$ cat src/rtl/video_timing_detector.sv
// video_timing_detector: recovers active-area x/y from a de/hs/vs stream, measures
// line/frame geometry and locks once two consecutive complete frames agree.
module video_timing_detector #(
   parameter int CNT_W = 11
) (
   input  logic             clk_pixel,
   input  logic             reset_n,
   input  logic             de,
   input  logic             hs,
   input  logic             vs,
   output logic             de_o,
   output logic [CNT_W-1:0] x,
   output logic [CNT_W-1:0] y,
   output logic             frame_start,
   output logic [CNT_W-1:0] h_total,
   output logic [CNT_W-1:0] h_active,
   output logic [CNT_W-1:0] v_total,
   output logic [CNT_W-1:0] v_active,
   output logic             locked
);
   localparam logic [CNT_W-1:0] MAX = '1;
   localparam logic [CNT_W-1:0] ONE = CNT_W'(1);

   typedef enum logic [1:0] {SEARCH, MEASURE, LOCKED} state_t;

   function automatic logic [CNT_W-1:0] inc(input logic [CNT_W-1:0] v);
      return (v == MAX) ? v : v + ONE;
   endfunction

   state_t             state, state_n;
   logic               de_p, hs_p, vs_p;
   logic               de_rise, de_fall, hs_rise, vs_rise, wdog;
   logic [CNT_W-1:0]   hc, ly;
   logic [CNT_W-1:0]   line_len, run_len, vc, va;
   logic [CNT_W-1:0]   line_len_n, run_len_n, vc_n, va_n;
   logic               line_set, run_set, bad;
   logic               line_set_n, run_set_n, bad_n;
   logic [4*CNT_W-1:0] frame, cand;
   logic               cand_ok, good, accept, publish, cand_ld;

   assign de_rise = de & ~de_p;
   assign de_fall = ~de & de_p;
   assign hs_rise = hs & ~hs_p;
   assign vs_rise = vs & ~vs_p;
   assign wdog    = hc == MAX;
   assign frame   = {line_len, run_len, vc, va};
   assign good    = !bad && line_len != '0 && run_len != '0 && vc != '0 && va != '0;
   assign accept  = good && (state == MEASURE ? cand_ok && frame == cand
                                              : frame == {h_total, h_active, v_total, v_active});

   // Events on the vs-rise clock already belong to the new frame.
   always_comb begin
      line_len_n = vs_rise ? '0 : line_len;
      run_len_n  = vs_rise ? '0 : run_len;
      vc_n       = vs_rise ? '0 : vc;
      va_n       = vs_rise ? '0 : va;
      line_set_n = vs_rise ? 1'b0 : line_set;
      run_set_n  = vs_rise ? 1'b0 : run_set;
      bad_n      = vs_rise ? 1'b0 : bad;
      if (hs_rise) begin
         bad_n = bad_n | (vc_n == MAX);
         vc_n  = inc(vc_n);
         if (line_set_n) bad_n = bad_n | (hc != line_len_n);
         else begin
            line_len_n = hc;
            line_set_n = 1'b1;
         end
      end
      if (de_rise) begin
         bad_n = bad_n | (va_n == MAX);
         va_n  = inc(va_n);
      end
      if (de_fall) begin
         bad_n = bad_n | (x == MAX);
         if (run_set_n) bad_n = bad_n | (inc(x) != run_len_n);
         else begin
            run_len_n = inc(x);
            run_set_n = 1'b1;
         end
      end
      state_n = wdog ? SEARCH : !vs_rise ? state : state == SEARCH ? MEASURE : accept ? LOCKED : MEASURE;
      publish = !wdog && vs_rise && state == MEASURE && accept;
      cand_ld = !wdog && vs_rise && state != SEARCH && !accept;
   end

   always_ff @(posedge clk_pixel or negedge reset_n) begin
      if (!reset_n) begin
         state       <= SEARCH;
         {de_p, hs_p, vs_p, de_o, frame_start, locked} <= '0;
         {x, y, ly, hc} <= '0;
         {line_len, run_len, vc, va, line_set, run_set, bad} <= '0;
         {cand, cand_ok} <= '0;
         {h_total, h_active, v_total, v_active} <= '0;
      end else begin
         de_p        <= de;
         hs_p        <= hs;
         vs_p        <= vs;
         de_o        <= de;
         frame_start <= vs_rise;
         x           <= de_rise ? '0 : de ? inc(x) : x;
         ly          <= vs_rise ? '0 : de_fall ? inc(ly) : ly;
         if (de) y <= ly;
         hc          <= hs_rise ? ONE : inc(hc);
         line_len    <= line_len_n;
         run_len     <= run_len_n;
         vc          <= vc_n;
         va          <= va_n;
         line_set    <= line_set_n;
         run_set     <= run_set_n;
         bad         <= bad_n;
         state       <= state_n;
         locked      <= state == LOCKED;
         if (wdog) {cand, cand_ok} <= '0;
         else if (cand_ld) begin
            cand    <= frame;
            cand_ok <= good;
         end
         if (publish) {h_total, h_active, v_total, v_active} <= frame;
      end
   end
endmodule

$ cat config.mk
export PLATFORM = ihp-sg13g2
export DESIGN_NAME = video_timing_detector
export DESIGN_NICKNAME = d
export VERILOG_FILES = /design/src/rtl/video_timing_detector.sv
export SDC_FILE = /design/constraint.sdc
export NUM_CORES = 1
export LEC_CHECK = 0
export BUFFER_PORTS_ARGS = -buffer_cell sg13g2_buf_1
export CAP_MARGIN = 20
export CORE_ASPECT_RATIO = 0.8
export CORE_MARGIN = 17
export CORE_UTILIZATION = 40
export CTS_CLUSTER_SIZE = 6
export DETAILED_ROUTE_END_ITERATION = 16
export PLACE_DENSITY = 0.55
export SYNTH_ARGS = -nofsm -noshare
export SYNTH_HDL_FRONTEND = slang
export SYNTH_SLANG_ARGS = --single-unit
$ cat constraint.sdc
create_clock -name clk_pixel -period 4.65 [get_ports clk_pixel]
set_clock_uncertainty 0.1 [all_clocks]
set_input_delay 0.93 -clock clk_pixel [delete_from_list [all_inputs] [get_ports clk_pixel]]
set_output_delay 0.93 -clock clk_pixel [all_outputs]
set_load 0.05 [all_outputs]
# After elaboration in Yosys (flattened, before gate mapping)
# Index checks and enable logic that the tools add are counted.
totals:
  register_bits: 187
  inputBits: 5
  output_inout_bits: 69
  wordCells: 118
op_classes:
  add_sub_neg: 5
  n_eq_ne: 13
  muxes: 39
  bitwise_logic: 13
  n_reduce_logical: 25
ops:
  columns: ["operator", "count"]
  rows:
  - ["11-bit 2-to-1 mux", 20]
  - ["44-bit == test", 2]
  - ["44-bit 2-to-1 mux", 2]
  - ["11-bit by 1-bit adder with 11-bit output (second input constant)", 5]
  - ["11-bit == test (second input constant)", 5]
  - ["11-bit nonzero test", 4]
  - ["11-bit inequality test", 2]
  - ["1-bit 2-to-1 mux", 13]
  - ["1-bit logical AND", 11]
  - ["2-bit nonzero test", 5]
  - ["2-bit 2-to-1 mux", 4]
  - ["1-bit bitwise OR", 5]
  - ["1-bit AND", 4]
  - ["2-bit inequality test (second input constant)", 2]
  - ["1-bit inverter", 4]
  - ["1-bit logical NOT", 3]
  - ["2-bit by 1-bit == test with 1-bit output (second input constant)", 1]
  - ["2-bit == test (second input constant)", 1]
  - ["2-bit logical NOT", 1]
  - ["2-bit AND reduction", 1]

# Depth between registers and ports, before layout
# Gate-level depths: netlist (run 1).
logic_depth:
  ltp_word: 14
  depth_mapped: 11
  mapped_depth_nobuf: 8

# Least setup slack after synthesis (run 1)
# OpenSTA, ideal clock, no wires.
synth_timing:
  path_kind: "input to register"
  start: "in hs"
  end: "reg vc[1]"
  setup_time_ns: 0.128
  t_arrival_ns: 1.895
  required_time_ns: 4.422
  setup_slack_ns: 2.527
  path_stages: 10
  n_path_buf: 4
  cell_sequence: "nor2b_1 -> buf_1 -> and2_1 -> buf_1 -> and3_1 -> buf_1 -> and2_1 -> nand4_1 -> buf_1 -> o21ai_1"
synth_via:
  elab_chain_len: 2
synth_rtl:
  columns: ["item", "line", "source"]
  rows:
  - ["start, declared", "9", "input logic hs,"]
  - ["1-bit AND", "43", "assign hs_rise = hs & ~hs_p;"]
  - ["11-bit 2-to-1 mux", "60", "if (hs_rise) begin"]
  - ["net vc_n[1]", "35", "logic [CNT_W-1:0] line_len_n, run_len_n, vc_n, va_n;"]
  - ["end signal, assigned", "106", "vc <= vc_n;"]
  - ["end, declared", "34", "logic [CNT_W-1:0] line_len, run_len, vc, va;"]
# The timed path passes the listed nets, and every way through them passes these cells.
# A chain may end at the register's enable or synchronous reset.

# Worst setup path in the final report (run 1)
layout_timing:
  start: "reg va[9]"
  end: "reg cand[35]"
layout_via:
  elab_chain_len: 7
  word_cells_on_any_way: 10
  classes_between: "eq/ne (2); mux (1); reduce/logical (7)"
layout_rtl:
  columns: ["item", "line", "source"]
  rows:
  - ["start, declared", "34", null]
  - ["start signal, assigned", "107", "va <= va_n;"]
  - ["44-bit == test", "48", "assign accept = good && (state == MEASURE ? cand_ok && frame == cand"]
  - ["1-bit logical AND", "48", null]
  - ["1-bit 2-to-1 mux", "48", null]
  - ["1-bit logical AND (*)", "48", null]
  - ["1-bit logical NOT (*)", "83", "cand_ld = !wdog && vs_rise && state != SEARCH && !accept;"]
  - ["1-bit logical AND (*)", "83", null]
  - ["2-bit nonzero test (no line) (*)", null, null]
  - ["end signal, assigned", "115", "cand <= frame;"]
  - ["end, declared", "38", "logic [4*CNT_W-1:0] frame, cand;"]
# Mark *: on every way between the ends. The rest lies on a longest branch, timed or not.

==> results.md, run 1 <==
- Result of the run: complete, but fails checks
- Failing checks: fanout limit
- Max incr delay on CP: 0.29 ns
- Peak VDD IR: 0.002893 V
- Area grow syn2layout: 5.726%
- Wl on Metal2: 19.08 mm
- DRT antenna net count: 0
- CP max-delay cell: nor4_1
- All-layer global routing usage: 0.07921
- Minimum clock period: 2.720 ns
- WL Metal3: 19.80 mm
- Final Wtd Congestion: 0.4655
- Hold_buf cts: 0
- Clock Latency Late Sink: 0.38 ns
- Final setup viols: 0
- Slew headroom: 0.8024
- Setup_tns: 0 ns
- Cell Rows: 51
- CTS max path bufs: 3
- Worst-Margin Slew: 0.4954 ns
- Total wire length: 39.29 mm
- Sequential fraction of the synthesis area: 0.4656
- Sequential cell area: 0.009161 mm²
- Synth Area per Inst: 18.04 µm²
- Ant. Diodes: 0
- Die Span Y: 232.4 µm
- CTS H-Tree Depth: 5
- Crit Path Max Fanout: 8
- Most Crowded Layer GR: Metal2
- Post-layout worst setup margin: 1.930 ns
- Multi-input logic area: 0.008624 mm²
- HP Class: flip-flop to flip-flop
- Top FF cell, synth: dfrbpq_1
- Max Clk Rate: 367.7 MHz
- DRC errors left: 0
- Yosys cell types: 35
- Hold Vio Cnt, Final: 0
- GR Util Metal2: 0.1724
- Reg2Reg Depth: 11
- TritonCTS buffer count: 49
- CP arrival: 2.88 ns
- Largest register FFs: 44
- Pleak: 1796 nW
- Postcts setup bufs: 0
- TritonCTS clock tree: done
- Final HPWL DP: 30.65 mm
- Gate Count Post-Synth: 1091
- Vias post-DR: 7832
- Most frequent cell on the critical path: buf_1
- Number of synthesized register bits: 187
- Final net count: 1215
- Worst setup EP type: flip-flop
- Grt Metal4 use: 0
- Largest net degree at the start of global routing: 17
- Reg clk slew, reported paths: 0.03 ns
- Flop2flop setup slack: 1.93 ns
- CTS Sinks: 187
- Core ar.: 0.04775 mm²
- Final period util: 0.5848
- Synth warn: 1
- Share of cells above drive strength 1: 0.04946
- WS Path Type: flip-flop to flip-flop
- First-pass GRT wire length: 59.88 mm
- Max-fanout violation count: 1
- # fillers: 2868
- Vias in the first global route: 8268
- Most frequent cells in the layout: 187 x dfrbpq_1, 187 x buf_1, 104 x xor2_1
- Ports: 74
- Cell Chain, Critical Path: buf_1, xor2_1, nor4_1, nand4_1, nor3_2, o21ai_1, nand2_1, buf_1, buf_1, buf_1, mux2_1
- Max-slew violations: 0
- Initial Util: 0.4121
- 1st-pass router iterations: 4
- Syn nets: 1096
- Largest Register: cand
- Post-Syn Area: 0.01968 mm²
- Initial antenna violation count: 0
- Dpl ws: 1.818 ns
- MaxCap Viol Count: 0
- Wirelength per Cell: 32.39 µm
- DIE WIDTH: 282.0 µm
- Well tap count: 0
- Crit start category: flip-flop
- CTS Root Cell: buf_8
- Port Buf Inserts: 73
- Gr ovfl total: 0
- PD cells: 204.9 mW/mm²
- Initial DRC count: 288
- Metal3 Resource Use GR: 0.1464
- Worst Path Required: 4.81 ns
- Resized cells post-CTS: 0
- RSZ-0062 raised after global routing: false
- Die area: 0.06553 mm²
- Via-to-Cell Ratio: 6.457
- Hold path depth: 2
- Metal4 WL post-DR: 407 µm
==> final cells by class <==
type / instances / share of cell area
Clock inverter: 5 / 0.001308
Clock buffer: 49 / 0.07230
Inverter: 24 / 0.006279
Timing Repair Buffer: 187 / 0.06524
Multi-Input combinational cell: 761 / 0.4145
Sequential cell: 187 / 0.4403
==> metrics by stage <==
| step | power, mW | hold slack, ns | area (µm²) | utilization | std cells |
|---|---|---|---|---|---|
| 2_1_floorplan | 2.645 | 0.1601 | 19680 | - | 1091 |
| 3_3_place_gp | 2.734 | 0.1845 | 19270 | 0.4036 | 1159 |
| 3_5_place_dp | 2.737 | 0.1921 | 19270 | 0.4036 | 1159 |
| 6_report | 4.264 | 0.2011 | 20800 | 0.4357 | 1213 |
| 5_1_grt | 4.384 | 0.2249 | 20800 | 0.4357 | 1213 |
| 4_1_cts | 4.278 | 0.1997 | 20800 | 0.4357 | 1213 |
==> routing by layer <==
| layer | vias up | part of all wire |
|---|---|---|
| Metal1 | 4077 | - |
| Metal4 | 0 | 0.010 |
| Metal5 | - | 0 |
| Metal2 | 3683 | 0.49 |
| Metal3 | 72 | 0.50 |
==> kinds of logic (layout without fill, tap and decap cells) <==
family / after synthesis / count (layout) / share of synthesized area
muxes: 103 / 103 / 0.09535
AOI/OAI and AO/OA: 129 / 129 / 0.06277
xor gates and xnor gates: 119 / 119 / 0.08778
and+or+nand+nor: 410 / 410 / 0.1924
buffers and inverters: 143 / 265 / 0.09618
DFF: 187 / 187 / 0.4656
==> Yosys cell counts (all sizes together) (5+ instances only) <==
cell	instances	area [µm²]
and3	9	114.3
a221oi	5	72.58
nand3	37	335.7
mux2	103	1876
a22oi	11	119.3
dfrbpq	187	9161
inv	24	130.6
o21ai	66	598.8
xor2	104	1510
a21o	5	63.50
and2	101	916.3
nor3	12	116.1
xnor2	15	217.7
and4	12	174.2
nand2	74	537.1
nor4	34	413.7
nor2	58	420.9
nor2b	14	130.6
nand2b	18	163.3
a21oi	42	381.0
or2	5	47.17
buf	119	1762
nand4	27	293.9
==> worst paths after layout <==
path | to | from
worst min-delay path | line_set$_DFF_PN0_ | line_set$_DFF_PN0_
worst max-delay path | cand[35]$_DFFE_PN0P_ | va[9]$_DFF_PN0_
worst max register to register | cand[35]$_DFFE_PN0P_ | va[9]$_DFF_PN0_
min in group asynchronous | line_len[7]$_DFF_PN0_ | reset_n
worst min register to register | line_set$_DFF_PN0_ | line_set$_DFF_PN0_
max in group asynchronous | vc[5]$_DFF_PN0_ | reset_n
==> worst max-delay path, delay by kind of cell (launching register included) <==
| kind | cells | cell delay [ns] |
|---|---|---|
| buffers and inverters | 4 | 0.90 |
| and+or+nand+nor | 4 | 0.78 |
| xor gates and xnor gates | 1 | 0.25 |
| muxes | 1 | 0.21 |
| DFF | 1 | 0.19 |
| AOI/OAI and AO/OA | 1 | 0.16 |
==> power breakdown <==
group	internal [mW]	switching (mW)
registers	2.29	0.0680
clock network	1.02	0.522
logic	0.155	0.206
Note: power is estimated with default switching activity, not from simulation.
==> run 2, diff against run 1 <==
- PLACE_DENSITY: 0.55 -> 0.57
- clock period: 4.65 -> 2.3 ns (I/O delays scaled with it)
==> results.md, run 2 (synthesis gave the netlist of run 1 again) <==
- Max-slew violations: 0 (unchanged)
- Final period util: 0.8685 (+0.2836)
- WS Path Type: flip-flop to flip-flop
- CTS Sinks: 187 (unchanged)
- TritonCTS clock tree: done
- Setup_tns: 0 ns (unchanged)
- CP max-delay cell: nor4_1
- WP buf/inv: 4 (unchanged)
- HP Class: primary input to flip-flop
- Port Buf Inserts: 73 (unchanged)
- Final Wtd Congestion: 0.4652 (about the same)
- Cell Rows: 51 (unchanged)
- Total wire length: 40.25 mm (+2.5%)
- Pleak: 1774 nW (-1.2%)
- CTS H-Tree Depth: 5 (unchanged)
- Slew headroom: 0.8324 (+0.02994)
- Total power: 8.643 mW (+100%)
- Minimum clock period: 1.997 ns (-0.7220 ns)
- Reg clk slew, reported paths: 0.03 ns (about the same)
- Wirelength per Cell: 32.15 µm (-0.74%)
- Well tap count: 0 (unchanged)
- Final HPWL DP: 31.40 mm (+2.5%)
- Ports: 74 (unchanged)
- DIE WIDTH: 282.0 µm (unchanged)
- Die area: 0.06553 mm² (unchanged)
- Gr ovfl total: 0 (unchanged)
- 1st-pass router iterations: 4 (unchanged)
- Area grow syn2layout: 8.336%
- Most common cell after layout, fill and taps aside: buf_1
- Ant. Diodes: 0 (unchanged)
- Via-to-Cell Ratio: 6.400 (-0.88%)
- Vias in the first global route: 8673 (+4.9%)
- Family with the most delay on the worst path: simple AND/OR/NAND/NOR gates
- Result of the run: complete, but fails checks
- Initial DRC count: 384 (+33%)
- DRC errors left: 0 (unchanged)
- CTS max path bufs: 3 (unchanged)
- CTS Root Cell: buf_8
- Crit Path Max Fanout: 8 (unchanged)
- All-layer global routing usage: 0.08096 (+0.001751)
- Final net count: 1254 (+3.2%)
- Top sig layer: Metal4
- Post-layout worst setup margin: 0.3025 ns (-1.628 ns)
- Most frequent cells in the layout: 199 x buf_1, 187 x dfrbpq_1, 104 x xor2_1
- Hold Vio Cnt, Final: 0 (unchanged)
- Max-fanout violation count: 1 (unchanged)
- Postcts setup bufs: 0 (unchanged)
- TritonCTS buffer count: 49 (unchanged)
- Initial Util: 0.4121 (unchanged)
- Worst setup EP type: flip-flop
- WL Metal3: 20.76 mm (+4.8%)
- Metal4 WL post-DR: 608 µm (+49%)
- Cell Chain, Critical Path: xor2_1, nor4_1, buf_1, nand4_1, buf_1, nor3_2, o21ai_1, or2_2, buf_8, buf_4, mux2_1
- RSZ-0062 raised after global routing: false
- Core ar.: 0.04775 mm² (unchanged)
- MaxCap Viol Count: 0 (unchanged)
- Largest net degree at the start of global routing: 17 (unchanged)
- Vias post-DR: 8013 (+2.3%)
- Worst-Margin Slew: 0.4203 ns (-0.07508 ns)
- Hold_buf cts: 0 (unchanged)
- Dpl ws: 0.2875 ns (-1.530 ns)
- Initial antenna violation count: 0 (unchanged)
- Failing checks: fanout limit
- PD cells: 405.4 mW/mm² (+98%)
- Crit start category: flip-flop
- CP arrival: 2.15 ns (-0.73 ns)
- Final setup viols: 0 (unchanged)
- First-pass GRT wire length: 61.62 mm (+2.9%)
- Peak VDD IR: 0.009261 V (+220%)
- DRT antenna net count: 0 (unchanged)
- Largest register FFs: 44 (unchanged)
- Max incr delay on CP: 0.31 ns (+0.02 ns)
- Most frequent cell on the critical path: buf_1
- Resized cells post-CTS: 0 (unchanged)
- Worst Path Required: 2.45 ns (-2.36 ns)
- Share of cells above drive strength 1: 0.06949 (+0.02002)
- Die Span Y: 232.4 µm (unchanged)
- Max Clk Rate: 500.6 MHz (+36%)
- Clock Latency Late Sink: 0.38 ns (about the same)
- Wl on Metal2: 18.89 mm (-1.0%)
- Largest Register: cand
[run 2: final timing paths]
path                            cells past startpoint                startpoint                       end  slack (ns)
worst max-delay path                               11  h_active[10]$_DFFE_PN0P_   v_active[5]$_DFFE_PN0P_        0.30
worst min-delay path                                1                        vs            vs_p$_DFF_PN0_        0.09
worst max register to register                     11  h_active[10]$_DFFE_PN0P_   v_active[5]$_DFFE_PN0P_        0.30
worst min register to register                      2       cand_ok$_DFFE_PN0P_       cand_ok$_DFFE_PN0P_        0.20
max in group asynchronous                           4                   reset_n      cand[22]$_DFFE_PN0P_        1.14
min in group asynchronous                           1                   reset_n  h_active[10]$_DFFE_PN0P_        0.34
[run 2: final cells by class]
cell class,count,area [µm²]
Inverter,24,130.6
Fill cell,2832,26430
Timing Repair Buffer,226,1871
Sequential cell,187,9161
Multi-Input combinational cell,761,8624
Clock inverter,5,27.22
Clock buffer,49,1504
[run 2: report_power, final]
group          internal [mW]  total, mW  switching (mW)
Sequential              4.62       4.74           0.116
Combinational          0.340      0.782           0.442
Clock                   2.07       3.12            1.05
Total                   7.03       8.64            1.61
[run 2: metrics by stage]
step	util	hold WS [ns]	instances	cell area [µm²]
6_report	0.4465	0.08591	1252	21320
3_5_place_dp	0.4144	0.1902	1198	19790
3_3_place_gp	0.4144	0.1937	1198	19790
5_1_grt	0.4465	0.06008	1252	21320
4_1_cts	0.4465	0.06352	1252	21320
2_1_floorplan	-	0.1601	1091	19680
[run 2: layer usage]
| metal | track usage | vias to the layer above |
|---|---|---|
| Metal5 | 0 | - |
| Metal4 | 0 | 0 |
| Metal3 | 0.1511 | 92 |
| Metal2 | 0.1745 | 3759 |
| Metal1 | - | 4162 |
==> run 3, diff against run 2 <==
- ABC_AREA: not set -> 1
==> results.md, run 3 <==
- Synth Area per Inst: 15.43 µm² (-14%)
- Largest net degree at the start of global routing: 17 (unchanged)
- Synth cell count leaders: 187 x dfrbpq_1, 187 x nand2_1, 159 x inv_1
- Gate Count Post-Synth: 1137 (+4.2%)
- Cell Chain, Critical Path: inv_1, a221oi_1, nand4_1, buf_4, nor2_1, nand3_1, nand2_2, nand3_1, buf_8, buf_8, buf_8, buf_2, o21ai_1
- WP buf/inv: 6 (+2)
- Die area: 0.05933 mm² (-9.4%)
- Wirelength per Cell: 28.96 µm (-9.9%)
- Crit start category: flip-flop
- # fillers: 2647 (-6.5%)
- Final HPWL DP: 31.15 mm (-0.80%)
- Total power: 8.520 mW (-1.4%)
- Sequential fraction of the synthesis area: 0.5223 (+0.05676)
- Slew headroom: 0.8613 (+0.02890)
- Max-fanout violation count: 1 (unchanged)
- RSZ-0062 raised after global routing: false
- Post-synthesis mux area share: 0.008276 (-0.08707)
- Sequential cell area: 0.009161 mm² (unchanged)
- Minimum clock period: 2.151 ns (+0.1534 ns)
- CTS max path bufs: 3 (unchanged)
- Share of cells above drive strength 1: 0.1176 (+0.04807)
- PD cells: 420.6 mW/mm² (+3.7%)
- Final Wtd Congestion: 0.5024 (+8.0%)
- TritonCTS buffer count: 49 (unchanged)
- DRC errors left: 0 (unchanged)
- XOR/XNOR Fraction of Synth Area: 0.04055 (-0.04723)
- DRT antenna net count: 0 (unchanged)
- CTS Root Cell: buf_8
- Clock Latency Late Sink: 0.37 ns (about the same)
- WS Path Type: flip-flop to flip-flop
- Max incr delay on CP: 0.28 ns (-0.03 ns)
- Ant. Diodes: 0 (unchanged)
- Vias post-DR: 8109 (+1.2%)
- Port Buf Inserts: 73 (unchanged)
- HP Class: primary input to flip-flop
- Area grow syn2layout: 15.50%
- Crit Path Max Fanout: 8 (unchanged)
- Total wire length: 38.92 mm (-3.3%)
- Cell Rows: 49 (-3.9%)
- Failing checks: fanout limit
- MaxCap Viol Count: 0 (unchanged)
- Simple-gate portion of the synthesized area: 0.2117 (+0.01931)
- Hold Vio Cnt, Final: 0 (unchanged)
- Setup_tns: 0 ns (unchanged)
- Syn nets: 1142 (+4.2%)
- Synth area leaders: dfrbpq_1 52%, nand2_1 7.7%, o21ai_1 7.4%
- Peak VDD IR: 0.008730 V (-5.7%)
- Initial antenna violation count: 0 (unchanged)
- Max-slew violations: 0 (unchanged)
- Post-Syn Area: 0.01754 mm² (-11%)
- Post-synth top area cell: dfrbpq_1
- CTS Sinks: 187 (unchanged)
- Core ar.: 0.04330 mm² (-9.3%)
- Most frequent cells in the layout: 187 x dfrbpq_1, 185 x nand2_1, 164 x inv_1
- Compound-Gate Fraction of Synth Area: 0.1202 (+0.05746)
- Final net count: 1346 (+7.3%)
- Yosys cell types: 32 (-8.6%)
- Most common cell after layout, fill and taps aside: dfrbpq_1
- Ports: 74 (unchanged)
- Initial Util: 0.4051 (-0.007003)
- Worst-Margin Slew: 0.3478 ns (-0.07247 ns)
- Synth warn: 1 (unchanged)
- Final setup viols: 0 (unchanged)
- Post-synth top area share: 0.5223 (+0.05676)
- Pleak: 1532 nW (-14%)
- CP arrival: 2.29 ns (+0.14 ns)
- Well tap count: 0 (unchanged)
- Vias in the first global route: 8523 (-1.7%)
- Reg clk slew, reported paths: 0.03 ns (about the same)
- Worst setup EP type: flip-flop
- TritonCTS clock tree: done
- Dpl ws: 0.08097 ns (-0.2065 ns)
- Family with the most delay on the worst path: buffers and inverters
- Multi-input logic area: 0.006708 mm² (-22%)
- Post-layout worst setup margin: 0.1491 ns (-0.1534 ns)
- Final period util: 0.9352 (+0.06672)
- First-pass GRT wire length: 59.08 mm (-4.1%)
- Largest Register: cand
- All-layer global routing usage: 0.08736 (+0.006396)
- Worst Path Required: 2.43 ns (-0.02 ns)
- 1st-pass router iterations: 5 (+1)
- Gr ovfl total: 0 (unchanged)
- Result of the run: complete, but fails checks
- Top FF cell, synth: dfrbpq_1
- Via-to-Cell Ratio: 6.033 (-5.7%)
- Initial DRC count: 400 (+4.2%)
- CTS H-Tree Depth: 5 (unchanged)
- CP max-delay cell: a221oi_1
- Number of synthesized register bits: 187 (unchanged)
- DIE WIDTH: 268.1 µm (-4.9%)
- Main combinational cell family by area after synthesis: simple AND/OR/NAND/NOR gates
- Max Clk Rate: 464.9 MHz (-7.1%)
- Most frequent cell on the critical path: buf_8
- Die Span Y: 221.3 µm (-4.8%)
- Largest register FFs: 44 (unchanged)
==> run 3: changes by cell type after synthesis, moves of 23 or more <==
cell | previous run | this run
a22oi_1 | 11 | 36
mux2_1 | 99 | 8
nor2_1 | 58 | 96
nand2_2 | 0 | 23
o21ai_1 | 66 | 143
nand2_1 | 74 | 187
xor2_1 | 104 | 18
and2_1 | 101 | 1
inv_1 | 24 | 159
==> run 3: logic make-up after synthesis <==
| logic type | after synthesis |
|---|---|
| AOI/OAI and AO/OA | 221 |
| xor gates and xnor gates | 49 |
| buffers and inverters | 228 |
| DFF | 187 |
| muxes | 8 |
| and+or+nand+nor | 444 |
==> run 3: path summary, 6_finish.rpt <==
path / from / to / slack, ns / cells past startpoint
min in group asynchronous: reset_n / y[6]$_DFFE_PN0P_ / 0.28 / 1
worst min register to register: state[0]$_DFFE_PN0P_ / locked$_DFF_PN0_ / 0.18 / 1
max in group asynchronous: reset_n / x[0]$_DFFE_PN0P_ / 1.20 / 5
worst min-delay path: vs / vs_p$_DFF_PN0_ / 0.08 / 1
worst max-delay path: run_len[4]$_DFF_PN0_ / v_active[1]$_DFFE_PN0P_ / 0.15 / 13
worst max register to register: run_len[4]$_DFF_PN0_ / v_active[1]$_DFFE_PN0P_ / 0.15 / 13
==> run 3: per-stage QoR <==
stage	hold slack, ns	cells	utilization	area (µm²)
after floorplan	0.1449	1137	-	17540
after global placement	0.1837	1286	0.4309	18660
after detailed placement	0.1730	1288	0.4312	18670
after CTS	0.05409	1342	0.4666	20200
after global routing	0.05747	1344	0.4679	20260
final	0.08312	1344	0.4679	20260
==> run 3: cell type report <==
cell class	count	area share
clock inverters	5	0.001343
multi-input cells	722	0.3311
repair buffers	214	0.09476
flip-flops and latches	187	0.4522
clock buffers	49	0.07425
inverters	167	0.04631
==> run 3: what timing repair did <==
item | 4_1_cts | 5_1_grt
resized for setup | 0 | 7
hold buffers | 0 | 0
endpoints found under the setup margin | 0 | 18
setup buffers | 0 | 2
==> run 3: power by group <==
part | switching [mW] | internal [mW]
Sequential | 0.0880 | 4.62
Combinational | 0.445 | 0.248
Clock | 1.05 | 2.07
==> run 3: per-layer routing <==
layer	share of wire	track usage	wire [µm]
Metal2	0.48	0.1948	18620
Metal3	0.50	0.1581	19320
Metal4	0.024	0	933
Metal5	0.0012	0	48
